$ cat config.mk
export PLATFORM = asap7
export DESIGN_NAME = pcie_drain_arbiter
export DESIGN_NICKNAME = d
export VERILOG_FILES = /design/src/rtl/pcie_trans_pkg.sv /design/src/rtl/drain_skid_buf.sv /design/src/rtl/pcie_drain_arbiter.sv
export SDC_FILE = /design/constraint.sdc
export NUM_CORES = 1
export LEC_CHECK = 0
export BUFFER_PORTS_ARGS = -buffer_cell BUFx2_ASAP7_75t_R
export CORE_MARGIN = 1.2
export CORE_UTILIZATION = 40
export CORNER = BC
export CTS_CLUSTER_DIAMETER = 20
export DETAILED_ROUTE_END_ITERATION = 10
export PLACE_DENSITY = 0.62
export SLEW_MARGIN = 30
export SYNTH_ARGS = -nofsm -noshare
export SYNTH_HDL_FRONTEND = slang
export SYNTH_HIERARCHICAL = 1
export SYNTH_MINIMUM_KEEP_SIZE = 0
export SYNTH_SLANG_ARGS = --single-unit
export TNS_END_PERCENT = 100
$ cat constraint.sdc
# times in ps, capacitances in fF
create_clock -name clk -period 270 [get_ports clk]
set_clock_uncertainty 20 [all_clocks]
set_input_delay 67.5 -clock clk [delete_from_list [all_inputs] [get_ports clk]]
set_output_delay 67.5 -clock clk [all_outputs]
set_load 3 [all_outputs]
$ cat src/rtl/pcie_trans_pkg.sv
// pcie_trans_pkg
//   Shared definitions for the PCIe transaction datapath:
//   - DATA_W     : default word width (bits [5:4] class/dest tag, [3:0] payload)
//   - dest_e     : destination FIFO identifier (DEST_D0 / DEST_D1)
//   - occ_e      : occupancy state of the 2-entry drain buffer
//   - occ_count  : converts an occupancy state to a word count
package pcie_trans_pkg;

  localparam int DATA_W = 6;

  typedef enum logic {
    DEST_D0 = 1'b0,
    DEST_D1 = 1'b1
  } dest_e;

  typedef enum logic [1:0] {
    OCC_EMPTY = 2'd0,
    OCC_ONE   = 2'd1,
    OCC_FULL  = 2'd2
  } occ_e;

  function automatic logic [1:0] occ_count(input occ_e s);
    logic [1:0] n;
    case (s)
      OCC_ONE:  n = 2'd1;
      OCC_FULL: n = 2'd2;
      default:  n = 2'd0;
    endcase
    return n;
  endfunction

endpackage

$ cat src/rtl/drain_skid_buf.sv
// drain_skid_buf
//   Two-entry {data, dest} buffer that absorbs the one-cycle FIFO read
//   latency in front of a valid/ready output stream.
//   Ports:
//     clk, reset_L            clock, asynchronous active-low reset
//     cap_valid/data/dest     word landing from an in-flight pop (capture)
//     out_ready               consumer ready
//     out_valid/data/dest     buffer head presented to the consumer
//     occ                     current occupancy (EMPTY / ONE / FULL)
//   The producer must never capture into a FULL buffer unless the head is
//   leaving in the same cycle; the arbiter guarantees this.
module drain_skid_buf
  import pcie_trans_pkg::*;
#(
  parameter int DATA_W = pcie_trans_pkg::DATA_W
) (
  input  logic              clk,
  input  logic              reset_L,
  input  logic              cap_valid,
  input  logic [DATA_W-1:0] cap_data,
  input  dest_e             cap_dest,
  input  logic              out_ready,
  output logic              out_valid,
  output logic [DATA_W-1:0] out_data,
  output dest_e             out_dest,
  output occ_e              occ
);

  occ_e              occ_reg, occ_next;
  logic [DATA_W-1:0] head_data_reg, head_data_next;
  dest_e             head_dest_reg, head_dest_next;
  logic [DATA_W-1:0] tail_data_reg, tail_data_next;
  dest_e             tail_dest_reg, tail_dest_next;
  logic              hs;

  always_ff @(posedge clk or negedge reset_L) begin
    if (!reset_L) begin
      occ_reg       <= OCC_EMPTY;
      head_data_reg <= '0;
      head_dest_reg <= DEST_D0;
      tail_data_reg <= '0;
      tail_dest_reg <= DEST_D0;
    end else begin
      occ_reg       <= occ_next;
      head_data_reg <= head_data_next;
      head_dest_reg <= head_dest_next;
      tail_data_reg <= tail_data_next;
      tail_dest_reg <= tail_dest_next;
    end
  end

  always_comb begin
    occ_next       = occ_reg;
    head_data_next = head_data_reg;
    head_dest_next = head_dest_reg;
    tail_data_next = tail_data_reg;
    tail_dest_next = tail_dest_reg;
    hs             = (occ_reg != OCC_EMPTY) && out_ready;

    case (occ_reg)
      OCC_EMPTY: begin
        if (cap_valid) begin
          head_data_next = cap_data;
          head_dest_next = cap_dest;
          occ_next       = OCC_ONE;
        end
      end
      OCC_ONE: begin
        case ({cap_valid, hs})
          2'b10: begin
            tail_data_next = cap_data;
            tail_dest_next = cap_dest;
            occ_next       = OCC_FULL;
          end
          2'b01: occ_next = OCC_EMPTY;
          2'b11: begin
            // head leaves and the new word becomes head directly
            head_data_next = cap_data;
            head_dest_next = cap_dest;
          end
          default: ;
        endcase
      end
      OCC_FULL: begin
        if (hs) begin
          head_data_next = tail_data_reg;
          head_dest_next = tail_dest_reg;
          if (cap_valid) begin
            tail_data_next = cap_data;
            tail_dest_next = cap_dest;
          end else begin
            occ_next = OCC_ONE;
          end
        end
      end
      default: occ_next = OCC_EMPTY;
    endcase
  end

  assign out_valid = (occ_reg != OCC_EMPTY);
  assign out_data  = head_data_reg;
  assign out_dest  = head_dest_reg;
  assign occ       = occ_reg;

endmodule

$ cat src/rtl/pcie_drain_arbiter.sv
// pcie_drain_arbiter
//   Drains destination FIFOs D0/D1 with round-robin arbitration into a single
//   valid/ready stream tagged with its source destination.
//   Ports:
//     clk, reset_L              clock, asynchronous active-low reset
//     init                      synchronous clear of counters and RR pointer
//     empty_D0/D1, data_D0/D1   FIFO status and read data (data one cycle after pop)
//     pop_D0/D1                 combinational pop strobes, at most one high
//     out_ready/valid/data/dest output stream; out_dest 0 = D0, 1 = D1
//     idle_out                  registered: FIFOs empty, nothing in flight, buffer empty
//     cnt_D0/D1                 delivered-word counts per destination
//   Build option: define PCIE_DRAIN_COUNTERS_EN to include the delivered-word
//   counters; otherwise cnt_D0/cnt_D1 are tied to zero.
module pcie_drain_arbiter
  import pcie_trans_pkg::*;
#(
  parameter int DATA_W = pcie_trans_pkg::DATA_W,
  parameter int CNT_W  = 8
) (
  input  logic              clk,
  input  logic              reset_L,
  input  logic              init,
  input  logic              empty_D0,
  input  logic              empty_D1,
  input  logic [DATA_W-1:0] data_D0,
  input  logic [DATA_W-1:0] data_D1,
  output logic              pop_D0,
  output logic              pop_D1,
  input  logic              out_ready,
  output logic              out_valid,
  output logic [DATA_W-1:0] out_data,
  output logic              out_dest,
  output logic              idle_out,
  output logic [CNT_W-1:0]  cnt_D0,
  output logic [CNT_W-1:0]  cnt_D1
);

  logic              inflight_reg;
  dest_e             inflight_dest_reg;
  dest_e             last_reg, last_next;
  logic              idle_reg;

  occ_e              occ;
  dest_e             buf_dest;
  logic              hs;
  logic              room;
  logic              any_ready;
  logic              grant;
  dest_e             sel;
  logic [DATA_W-1:0] cap_data;

  assign hs = out_valid & out_ready;

  // Words already committed (buffered + in flight) minus the one leaving
  // this cycle must stay below the buffer depth for another pop to fit.
  assign room = ({1'b0, occ_count(occ)} + {2'b00, inflight_reg})
                < (3'd2 + {2'b00, hs});

  assign any_ready = !empty_D0 || !empty_D1;

  always_comb begin
    sel = DEST_D0;
    if (!empty_D0 && !empty_D1) begin
      sel = (last_reg == DEST_D1) ? DEST_D0 : DEST_D1;
    end else if (!empty_D0) begin
      sel = DEST_D0;
    end else if (!empty_D1) begin
      sel = DEST_D1;
    end
  end

  // reset_L in the grant keeps the pop strobes low for the whole reset period
  assign grant  = room && any_ready && reset_L;
  assign pop_D0 = grant && (sel == DEST_D0);
  assign pop_D1 = grant && (sel == DEST_D1);

  always_comb begin
    last_next = last_reg;
    if (init) begin
      last_next = DEST_D1;
    end else if (grant) begin
      last_next = sel;
    end
  end

  always_ff @(posedge clk or negedge reset_L) begin
    if (!reset_L) begin
      inflight_reg      <= 1'b0;
      inflight_dest_reg <= DEST_D0;
      last_reg          <= DEST_D1;
      idle_reg          <= 1'b1;
    end else begin
      inflight_reg      <= grant;
      inflight_dest_reg <= sel;
      last_reg          <= last_next;
      idle_reg          <= empty_D0 && empty_D1 && !inflight_reg && (occ == OCC_EMPTY);
    end
  end

  // The FIFO read data belongs to the pop issued last cycle.
  assign cap_data = (inflight_dest_reg == DEST_D1) ? data_D1 : data_D0;

  drain_skid_buf #(
    .DATA_W(DATA_W)
  ) u_skid (
    .clk       (clk),
    .reset_L   (reset_L),
    .cap_valid (inflight_reg),
    .cap_data  (cap_data),
    .cap_dest  (inflight_dest_reg),
    .out_ready (out_ready),
    .out_valid (out_valid),
    .out_data  (out_data),
    .out_dest  (buf_dest),
    .occ       (occ)
  );

  assign out_dest = buf_dest;
  assign idle_out = idle_reg;

`ifdef PCIE_DRAIN_COUNTERS_EN
  for (genvar gi = 0; gi < 2; gi++) begin : g_cnt
    logic [CNT_W-1:0] cnt_reg;
    always_ff @(posedge clk or negedge reset_L) begin
      if (!reset_L) begin
        cnt_reg <= '0;
      end else if (init) begin
        cnt_reg <= '0;
      end else if (hs && (out_dest == (gi == 1))) begin
        cnt_reg <= cnt_reg + 1'b1;
      end
    end
  end
  assign cnt_D0 = g_cnt[0].cnt_reg;
  assign cnt_D1 = g_cnt[1].cnt_reg;
`else
  assign cnt_D0 = '0;
  assign cnt_D1 = '0;
`endif

endmodule

# [Yosys cells after proc, flatten, opt, wreduce, memory -nomap -nowiden]
# Index checks and enable logic that the tools add are counted.
[word_totals] register_bits=20 word_cells=74 in_bits=18 output_inout_bits=27
[op_classes] eq_ne=12 magnitude_cmp=1 n_reduce_logical=21 n_addsub=2 n_bitwise=2 n_mux=27
[ops] operator="6-bit two-way mux" count=6
[ops] operator="6-bit case mux with 3 select lines" count=1
[ops] operator="6-bit case mux with 2 select lines" count=1
[ops] operator="4-bit AND reduction" count=3
[ops] operator="1-bit two-way mux" count=11
[ops] operator="1-bit logical AND" count=9
[ops] operator="2-bit inequality test (second input constant)" count=4
[ops] operator="2-bit case mux with 2 select lines" count=2
[ops] operator="2-bit == test (second input constant)" count=3
[ops] operator="2-bit two-way mux" count=3
[ops] operator="2-bit case mux with 3 select lines" count=1
[ops] operator="2-bit nonzero test" count=3
[ops] operator="2-bit by 1-bit == test with 1-bit output (second input constant)" count=2
[ops] operator="2-bit by 1-bit inequality test with 1-bit output (second input constant)" count=2
[ops] operator="2-bit by 1-bit adder with 3-bit output" count=1
[ops] operator="2-bit by 1-bit adder with 3-bit output (first input constant)" count=1
[ops] operator="1-bit logical NOT" count=3
[ops] operator="3-bit < comparator" count=1
[ops] operator="3-bit by 2-bit inequality test with 1-bit output (second input constant)" count=1
[ops] operator="1-bit case mux with 3 select lines" count=1
[ops] operator="3-bit nonzero test" count=1
[ops] operator="2-bit logical NOT" count=1
[ops] operator="1-bit case mux with 2 select lines" count=1
[ops] operator="1-bit AND" count=1
[ops] operator="2 further kinds" count=2

# [Depth between registers and ports, before layout]
# Gate-level depths: netlist of run 1.
[logic_depth] ltp_word=8 ltp_mapped=6 depth_no_buf=5

# [Cells and area by module]
# Netlist of run 1, hierarchy kept.
[modules_own_cells] module="drain_skid_buf" area_each_um2=14.274 cells_each=98 n_inst=1 seq_area_each_um2=6.065
[modules_own_cells] module="pcie_drain_arbiter" area_each_um2=5.701 cells_each=58 n_inst=1 seq_area_each_um2=1.516

# [Worst setup path before layout of run 1]
# Ideal clock, no wire load.
[synth_timing] path_kind="register to output" startpoint="register u_skid.occ_reg[0] (netlist: u_skid/occ[0])" endpoint="output port pop_D0" arrival_time_ps=186.0 path_stages_with_launch=7 n_path_buf=1 t_required_ps=182.5 slack_ps=-3.5 path_cell_list="DFFASRHQNx1 BUFx2 NAND2x1 AND3x1 OR3x2 AND4x2 OA21x2"
[synth_via] elab_chain_cells=7 elab_cells_between_ends=11 cone_classes="add/sub (2); order compare (1); eq/ne (2); mux (1); bitwise (1); reduce/logical (4)"
[synth_lines] element="from (decl)" line="drain_skid_buf.sv:29" text="occ_e occ_reg, occ_next;"
[synth_lines] element="from (signal assigned)" line="drain_skid_buf.sv:44" text="occ_reg <= occ_next;"
[synth_lines] element="2-bit nonzero test" line="drain_skid_buf.sv:100" text="assign out_valid = (occ_reg != OCC_EMPTY);"
[synth_lines] element="named net out_valid" line="pcie_drain_arbiter.sv:30" text="output logic out_valid,"
[synth_lines] element="1-bit AND" line="pcie_drain_arbiter.sv:52" text="assign hs = out_valid & out_ready;"
[synth_lines] element="2-bit by 1-bit adder with 3-bit output" line="pcie_drain_arbiter.sv:57" text="< (3'd2 + {2'b00, hs});"
[synth_lines] element="3-bit < comparator" line="pcie_drain_arbiter.sv:57"
[synth_lines] element="1-bit logical AND (2 in a row)" line="pcie_drain_arbiter.sv:73" text="assign grant = room && any_ready && reset_L;"
[synth_lines] element="named net grant" line="pcie_drain_arbiter.sv:48" text="logic grant;"
[synth_lines] element="1-bit logical AND" line="pcie_drain_arbiter.sv:74" text="assign pop_D0 = grant && (sel == DEST_D0);"
[synth_lines] element="to (decl)" line="pcie_drain_arbiter.sv:27" text="output logic pop_D0,"
# The timed path passes the listed nets, and every way through them passes these cells.

# [Worst setup path in the final report of run 1]
[layout_timing] startpoint="register u_skid.occ_reg[1] (netlist: u_skid/occ[1])" endpoint="output port pop_D0"
[layout_via] elab_chain_cells=7 elab_cells_between_ends=11 cone_classes="add/sub (2); order compare (1); eq/ne (2); mux (1); bitwise (1); reduce/logical (4)"
[layout_lines] element="2-bit == test (tied with other cells)" line="pcie_trans_pkg.sv:24" text="case (s)"
[layout_lines] element="2-bit case mux with 2 select lines / 1-bit AND (equally long branches)" line="pcie_trans_pkg.sv:24, pcie_drain_arbiter.sv:52"
[layout_lines] element="2-bit by 1-bit adder with 3-bit output (on tied branches)" line="pcie_drain_arbiter.sv:56, pcie_drain_arbiter.sv:57"
[layout_lines] element="3-bit < comparator *" line="pcie_drain_arbiter.sv:57"
[layout_lines] element="1-bit logical AND * (2 in a row)" line="pcie_drain_arbiter.sv:73"
[layout_lines] element="named net grant" line="pcie_drain_arbiter.sv:48"
[layout_lines] element="1-bit logical AND *" line="pcie_drain_arbiter.sv:74"
# The timed path passes the listed nets; every way through them passes the cells marked *.

==> results of run 1 <==
[through the flow]
| step | setup WS, ps | total power [mW] | TNS [ps] | cells | instance area [sq um] |
|---|---|---|---|---|---|
| 2_1_floorplan | 1.47 | 0.459 | 0 | 189 | 21.4 |
| 3_3_place_gp | 8.07 | 0.506 | 0 | 252 | 23.7 |
| 3_5_place_dp | 6.89 | 0.509 | 0 | 252 | 23.7 |
| 4_1_cts | -15.7 | 0.589 | -29.9 | 259 | 24.6 |
| 5_1_grt | -21.3 | 0.615 | -41.6 | 260 | 24.7 |
| 6_report | -16.0 | 0.591 | -30.4 | 260 | 24.7 |
[timing repair]
item	CTS	global route
hold endpoints to repair	0	0
setup endpoints to repair	2	2
pin swaps	5	1
setup buffers	3	1
resized for setup	7	3
[kinds of logic (layout without fill, tap and decap cells)]
family          count (synthesis)  in the layout  share of synthesized area, %
flops                          20             20                          38.0
buf+inv                        48             69                          15.8
compound gates                 50             50                          29.8
simple gates                   35             35                          15.8
other cells                     3             36                         0.657
[per-layer routing]
| layer | share of wire, % | vias up |
|---|---|---|
| M7 | 0 | - |
| M6 | 0 | 0 |
| M5 | 6.0 | 0 |
| M4 | 8.2 | 26 |
| M3 | 45 | 82 |
| M2 | 40 | 795 |
| M1 | - | 578 |
[final cells by class]
class	count	share of cell area [%]
inverter	28	5.97
timing repair buffer	37	12.5
tie	36	6.38
sequential	20	30.7
tap	50	5.91
clock buffer	4	1.59
multi-input combinational	85	36.9
[worst paths after layout]
check,end,start,slack (ps)
worst max-delay path,pop_D0,u_skid/occ[1]$_DFFE_PN0P_,-16
worst min-delay path,inflight_dest_reg$_DFF_PN0_,empty_D1,23
worst max register to register,u_skid/tail_data_reg[0]$_DFFE_PN0P_,u_skid/occ[0]$_DFFE_PN0P_,48
worst min register to register,u_skid/tail_data_reg[3]$_DFFE_PN0P_,u_skid/tail_data_reg[3]$_DFFE_PN0P_,30
max in group asynchronous,last_reg$_DFFE_PN1P_,reset_L,173
min in group asynchronous,u_skid/occ[0]$_DFFE_PN0P_,reset_L,27
[critical path: stages (launching register included)]
cell and delay (ps):
DFFASRHQNx1 52, NAND2x1 18, AND3x1 21, OR3x2 13, AND4x2 28, OA21x2 18, BUFx6f 12
[report_power, final]
part | leakage, nW | switching, mW | internal [mW]
logic | 9.34 | 0.177 | 0.156
clock network | 0.283 | 0.0369 | 0.0318
registers | 2.32 | 0.0181 | 0.172
[cell usage in the layout, fill, tap and decap left out, types with 2 or more instances in the layout]
cell	netlist	final
AND2x2	9	9
AND3x1	8	8
AO211x2	7	7
AO21x1	21	21
BUFx2	17	29
BUFx3	1	7
BUFx6f	1	4
DFFASRHQNx1	20	20
INVx1	25	24
INVx2	1	2
NAND2x1	7	7
NOR2x1	3	3
OA211x2	7	7
OA21x2	9	9
OAI21x1	2	2
OR3x1	2	2
TIEHIx1	2	20
TIELOx1	1	16
==> out/results.ini, run 1 <==
[timing]
final-setup-viol-count=2
post-route-period-util_pct=106
clock.fmax_ghz=3.50
layout_min_cycle_time_ps=286
report.final.hold_viol_count=0
post-route-worst-setup-slack_ps=-16.0
holdWs_ps=22.6
maxSlewHeadroom_pct=80.5
unrepaired_setup_endpoints_after_global_routing=true
slew_viol_final=0
tightestPinTransition_ps=62.4

[routing]
drt-initial-drc-count=26
drc_errors=0
viasPerCell=5.70
detailroute.wirelength.m4_um=33
route.antenna.remaining_nets=0
m3_length_um=183
via_count=1481
drt_pass1_iterations=2
post_detailed_route_wirelength_per_cell_um=1.55
route.final.wire_length_um=403
wirelength_m2_um=161

[cells_and_area]
area.growth.synth_to_final_pct=23.6
final_nets=229
antenna_diodes=0
multi_input_area_sq_um=9.11
final-seq-area_sq_um=7.58
layout.core_utilization_pct=52.1
fillCellCount=292
post_route_cells_drive_above_1_share_pct=38.6

[floorplan]
starting_density_of_the_core_pct=42.2
area_enclosed_by_the_die_boundary_sq_um=89.6
io_pins=45
rows=25
chipWidth_um=9.47
fp.coreArea_sq_um=47.4
die_y_um=9.47

[setup_path]
worst-endpoint-arrival_ps=199
worst-path-max-fanout=3
worst-r2r-cell-count=5
start_kind=flip-flop
required_ps=183
type_of_destination_of_the_critical_path=output port
timing_worst_setup_path_type=flip-flop to output port

[synth]
yosys_reg_bits=20
asr_flop_ratio_synth_pct=100
synth.most_common_cell=INVx1
synth.yosys.seq_area_share_pct=38.0
synth_top_cell_area_share_pct=38.0
synthDistinctLibCells=31
cell_type_with_the_largest_total_area_after_synthesis=DFFASRHQNx1
instance_count_of_the_mapped_netlist=156
synth.avg_cell_area_sq_um=0.128
post_synth_main_area_contributors=DFFASRHQNx1 (38%), AO21x1 (9.2%), AO211x2 (8.2%), BUFx2 (6.2%), INVx1 (5.5%)
synth_commonest_cells=INVx1 (25), AO21x1 (21), DFFASRHQNx1 (20)
netlist_area_before_placement_sq_um=20.0
most_used_dff_post_synth=DFFASRHQNx1
ys_warn_count=33

[pwr]
vdd_ir_drop_max_v=0.00372
power_density_mw_per_mm2=24000
leakagePower_nw=11.9

[cts]
cts_htree_levels=1
number_of_buffers_added_by_the_clock_tree_synthesis_step=3
clock_tree.buffer_depth=2
clock_tree.root_cell=BUFx2
tritoncts=built
cts_hold_buffers=0
clk_latency_ps=35
clock_sink_count=20
worst_setup_hold_path_clk_slew_ps=27

[status]
run_status=finished, violations left
failed_checks=setup timing

[place]
io_buffer_count=28
dp_hpwl_um=317
gp_routability_congestion=0.496

[run]
maxCapViolations=0

[global_routing]
m4_usage_pct=2.39
use_m3_pct=11.0
grt_pass1_wl_um=658
use_m2_pct=12.5
grt_overflow=0
most_used_layer_global_route=M2
number_of_global_route_vias_before_repair=1442
grtUsageTotal_pct=5.73
largest_net_degree_at_the_start_of_global_routing=23

[hold_path]
hold_path.class=primary input to flip-flop
worst_hold_path.num_cells=2

Note: power is estimated with default switching activity, not from simulation.
==> inputs of run 2 (changes only) <==
--- a/config.mk
+++ b/config.mk
@@ -5,13 +5,14 @@
 export SDC_FILE = /design/constraint.sdc
 export NUM_CORES = 1
 export LEC_CHECK = 0
-export BUFFER_PORTS_ARGS = -buffer_cell BUFx2_ASAP7_75t_R
+export ABC_AREA = 1
 export CORE_MARGIN = 1.2
 export CORE_UTILIZATION = 40
 export CORNER = BC
 export CTS_CLUSTER_DIAMETER = 20
 export DETAILED_ROUTE_END_ITERATION = 10
-export PLACE_DENSITY = 0.62
+export DONT_BUFFER_PORTS = 1
+export PLACE_DENSITY = 0.54
 export SLEW_MARGIN = 30
 export SYNTH_ARGS = -nofsm -noshare
 export SYNTH_HDL_FRONTEND = slang
==> out/results.ini, run 2 <==
[cts]
clock_sink_count=20  ; unchanged
tritoncts=built
cts_htree_levels=1  ; unchanged
number_of_buffers_added_by_the_clock_tree_synthesis_step=3  ; unchanged
clock_tree.buffer_depth=2  ; unchanged
clock_tree.root_cell=BUFx2
clk_latency_ps=35  ; about the same
worst_setup_hold_path_clk_slew_ps=27  ; about the same

[synth]
post_synth_main_area_contributors=DFFASRHQNx1 (37%), OAI21x1 (23%), INVx1 (6.4%), BUFx2 (5.7%), NAND2x1 (5.6%)
instance_count_of_the_mapped_netlist=162  ; +3.8%
synth_top_cell_area_share_pct=37.1  ; -0.89 points
synthAdderAreaFrac_pct=0  ; unchanged
ys_warn_count=33  ; unchanged
dominant_combinational_cell_family_by_area_after_synthesis=compound AO/OA/AOI/OAI gates
cell_type_with_the_largest_total_area_after_synthesis=DFFASRHQNx1
yosys_reg_bits=20  ; unchanged
synth.most_common_cell=OAI21x1
netlist_area_before_placement_sq_um=20.5  ; +2.4%
synth.yosys.seq_area_share_pct=37.1  ; -0.89 points
synth.avg_cell_area_sq_um=0.126  ; -1.4%
synth_commonest_cells=OAI21x1 (40), INVx1 (30), DFFASRHQNx1 (20)
asr_flop_ratio_synth_pct=100  ; unchanged
simple_gate_portion_of_the_synthesized_area_pct=17.2  ; +1.4 points
synthDistinctLibCells=25  ; -19%
most_used_dff_post_synth=DFFASRHQNx1
synth_xor_area_share_pct=0  ; unchanged
synth_compound_area_share_pct=27.5  ; -2.3 points

[setup_path]
worst-endpoint-arrival_ps=180  ; -18 ps
worst-r2r-cell-count=6  ; +1
critical_path_launch_point=u_skid/occ[1]$_DFFE_PN0P_
timing.rr.start=inflight_reg$_DFF_PN0_
worst-path-max-fanout=3  ; unchanged
start_kind=flip-flop
timing_worst_setup_path_type=flip-flop to output port
register_to_register_setup_slack_ps=61  ; +13 ps
reg2reg_to=u_skid/out_data[5]$_DFFE_PN0P_
type_of_destination_of_the_critical_path=output port
required_ps=183  ; about the same

[run]
maxCapViolations=0  ; unchanged

[routing]
m3_length_um=144  ; -21%
post_detailed_route_wirelength_per_cell_um=1.46  ; -5.9%
drt-initial-drc-count=4  ; -85%
route.final.wire_length_um=350  ; -13%
drt_pass1_iterations=3  ; +1
via_count=1261  ; -15%
drc_errors=0  ; unchanged
detailroute.wirelength.m4_um=49  ; +48%
wirelength_m2_um=143  ; -11%
viasPerCell=5.25  ; -7.8%
route.antenna.remaining_nets=0  ; unchanged

[timing]
final-setup-viol-count=0  ; -2
maxSlewHeadroom_pct=78.9  ; -1.5 points
slew_viol_final=0  ; unchanged
layout_min_cycle_time_ps=268  ; -18.4 ps
report.final.hold_viol_count=0  ; unchanged
tightestPinTransition_ps=67.4  ; +4.96 ps
holdWs_ps=7.38  ; -15.2 ps
clock.fmax_ghz=3.74  ; +6.9%
post-route-period-util_pct=99.1  ; -6.8 points
unrepaired_setup_endpoints_after_global_routing=true

[status]
run_status=completed

[floorplan]
rows=25  ; unchanged
fp.coreArea_sq_um=47.7  ; +0.77%
chipWidth_um=9.55  ; +0.90%
io_pins=45  ; unchanged
starting_density_of_the_core_pct=42.8  ; +0.69 points
area_enclosed_by_the_die_boundary_sq_um=91.2  ; +1.8%
die_y_um=9.55  ; +0.90%

[global_routing]
largest_net_degree_at_the_start_of_global_routing=21  ; -8.7%
number_of_global_route_vias_before_repair=1198  ; -17%
grt_overflow=0  ; unchanged
grt_pass1_wl_um=579  ; -12%
grtUsageTotal_pct=5.00  ; -0.74 points

[hold_path]
hold_path.class=primary input to flip-flop
hold_path.startpoint=init
worst_hold_path.num_cells=2  ; unchanged
holdPathEnd=last_reg$_DFFE_PN1P_

[pwr]
p_total_mw=0.574  ; -2.9%
leakagePower_nw=9.99  ; -16%
vdd_ir_drop_max_v=0.00370  ; -0.43%
power_density_mw_per_mm2=25000  ; +4.3%

[cells_and_area]
post_route_cells_drive_above_1_share_pct=20.5  ; -18 points
antenna_diodes=0  ; unchanged
final_nets=209  ; -8.7%
area.growth.synth_to_final_pct=12.3
commonest_cells_after_routing_fill_and_taps_aside=OAI21x1 (40), INVx1 (29), DFFASRHQNx1 (20), TIEHIx1 (20), TIELOx1 (16)
fillCellCount=273  ; -6.5%
mostFrequentLayoutCell=OAI21x1

[place]
gp_routability_congestion=0.485  ; -2.3%
dp_hpwl_um=284  ; -10%
io_buffer_count=0  ; -100%

run 2: metrics by stage:
stage          setup slack [ps]  std cells  util (%)  TNS (ps)  instance area (sq um)
2_1_floorplan              36.4        195         -         0                   21.9
3_3_place_gp               42.3        229      46.2         0                   22.1
3_5_place_dp               39.0        229      46.2         0                   22.1
4_1_cts                   0.599        236      47.4         0                   22.6
5_1_grt                   -4.27        240      48.1     -4.27                   23.0
6_report                   2.43        240      48.1         0                   23.0
run 2: how the worst max path moves through the flow:
stage,end,depth (start not counted)
finish,pop_D1,7
global route,pop_D1,7
CTS,pop_D1,7
detailed placement,pop_D1,7
global placement,pop_D1,7
floorplan,pop_D1,8
run 2: cell type report:
cell class                      count  area, sq um  area share (%)
Clock inverter                      1       0.0729           0.317
Tie cell                           36         1.57            6.85
Tap cell                           50         1.46            6.35
Inverter                           37         1.97            8.57
Multi-Input combinational cell     82         9.16            39.8
Sequential cell                    20         7.58            33.0
Clock buffer                        3        0.219           0.952
Timing Repair Buffer               11        0.948            4.12
run 2: layer usage:
metal,share of wire (%),vias to the layer above,track usage (%)
M7,0,-,0
M6,0,0,0
M5,3.7,0,1.47
M4,14,11,3.65
M3,41,63,8.68
M2,41,687,10.9
M1,-,500,-
run 2: power breakdown:
group / switching, mW / total (mW) / leakage (nW) / internal [mW]
clock network: 0.0377 / 0.0550 / 0.179 / 0.0173
registers: 0.0194 / 0.185 / 2.25 / 0.166
logic: 0.226 / 0.334 / 7.56 / 0.108
run 2: critical path: stages, from the launching register on:
cell and delay (ps):
DFFASRHQNx1 58, NAND2x1 13, NAND2x1 17, NOR2x2 9
OAI21x1 20, INVx4 8, NAND2x2 11, INVx2 8
run 2: timing repair:
action,CTS,global route
gates cloned,0,0
endpoints found under the hold margin,20,0
hold buffers,1,0
setup buffers,2,4
resized for setup,1,0
endpoints found under the setup margin,1,1
pin swaps,2,5
run 2: cell families (layout without fill, tap and decap cells):
kind of cell | count (synthesis) | after routing
AND/OR/NAND/NOR | 32 | 32
buffers and inverters | 57 | 52
flip-flops | 20 | 20
AO/OA/AOI/OAI | 50 | 50
other | 3 | 36
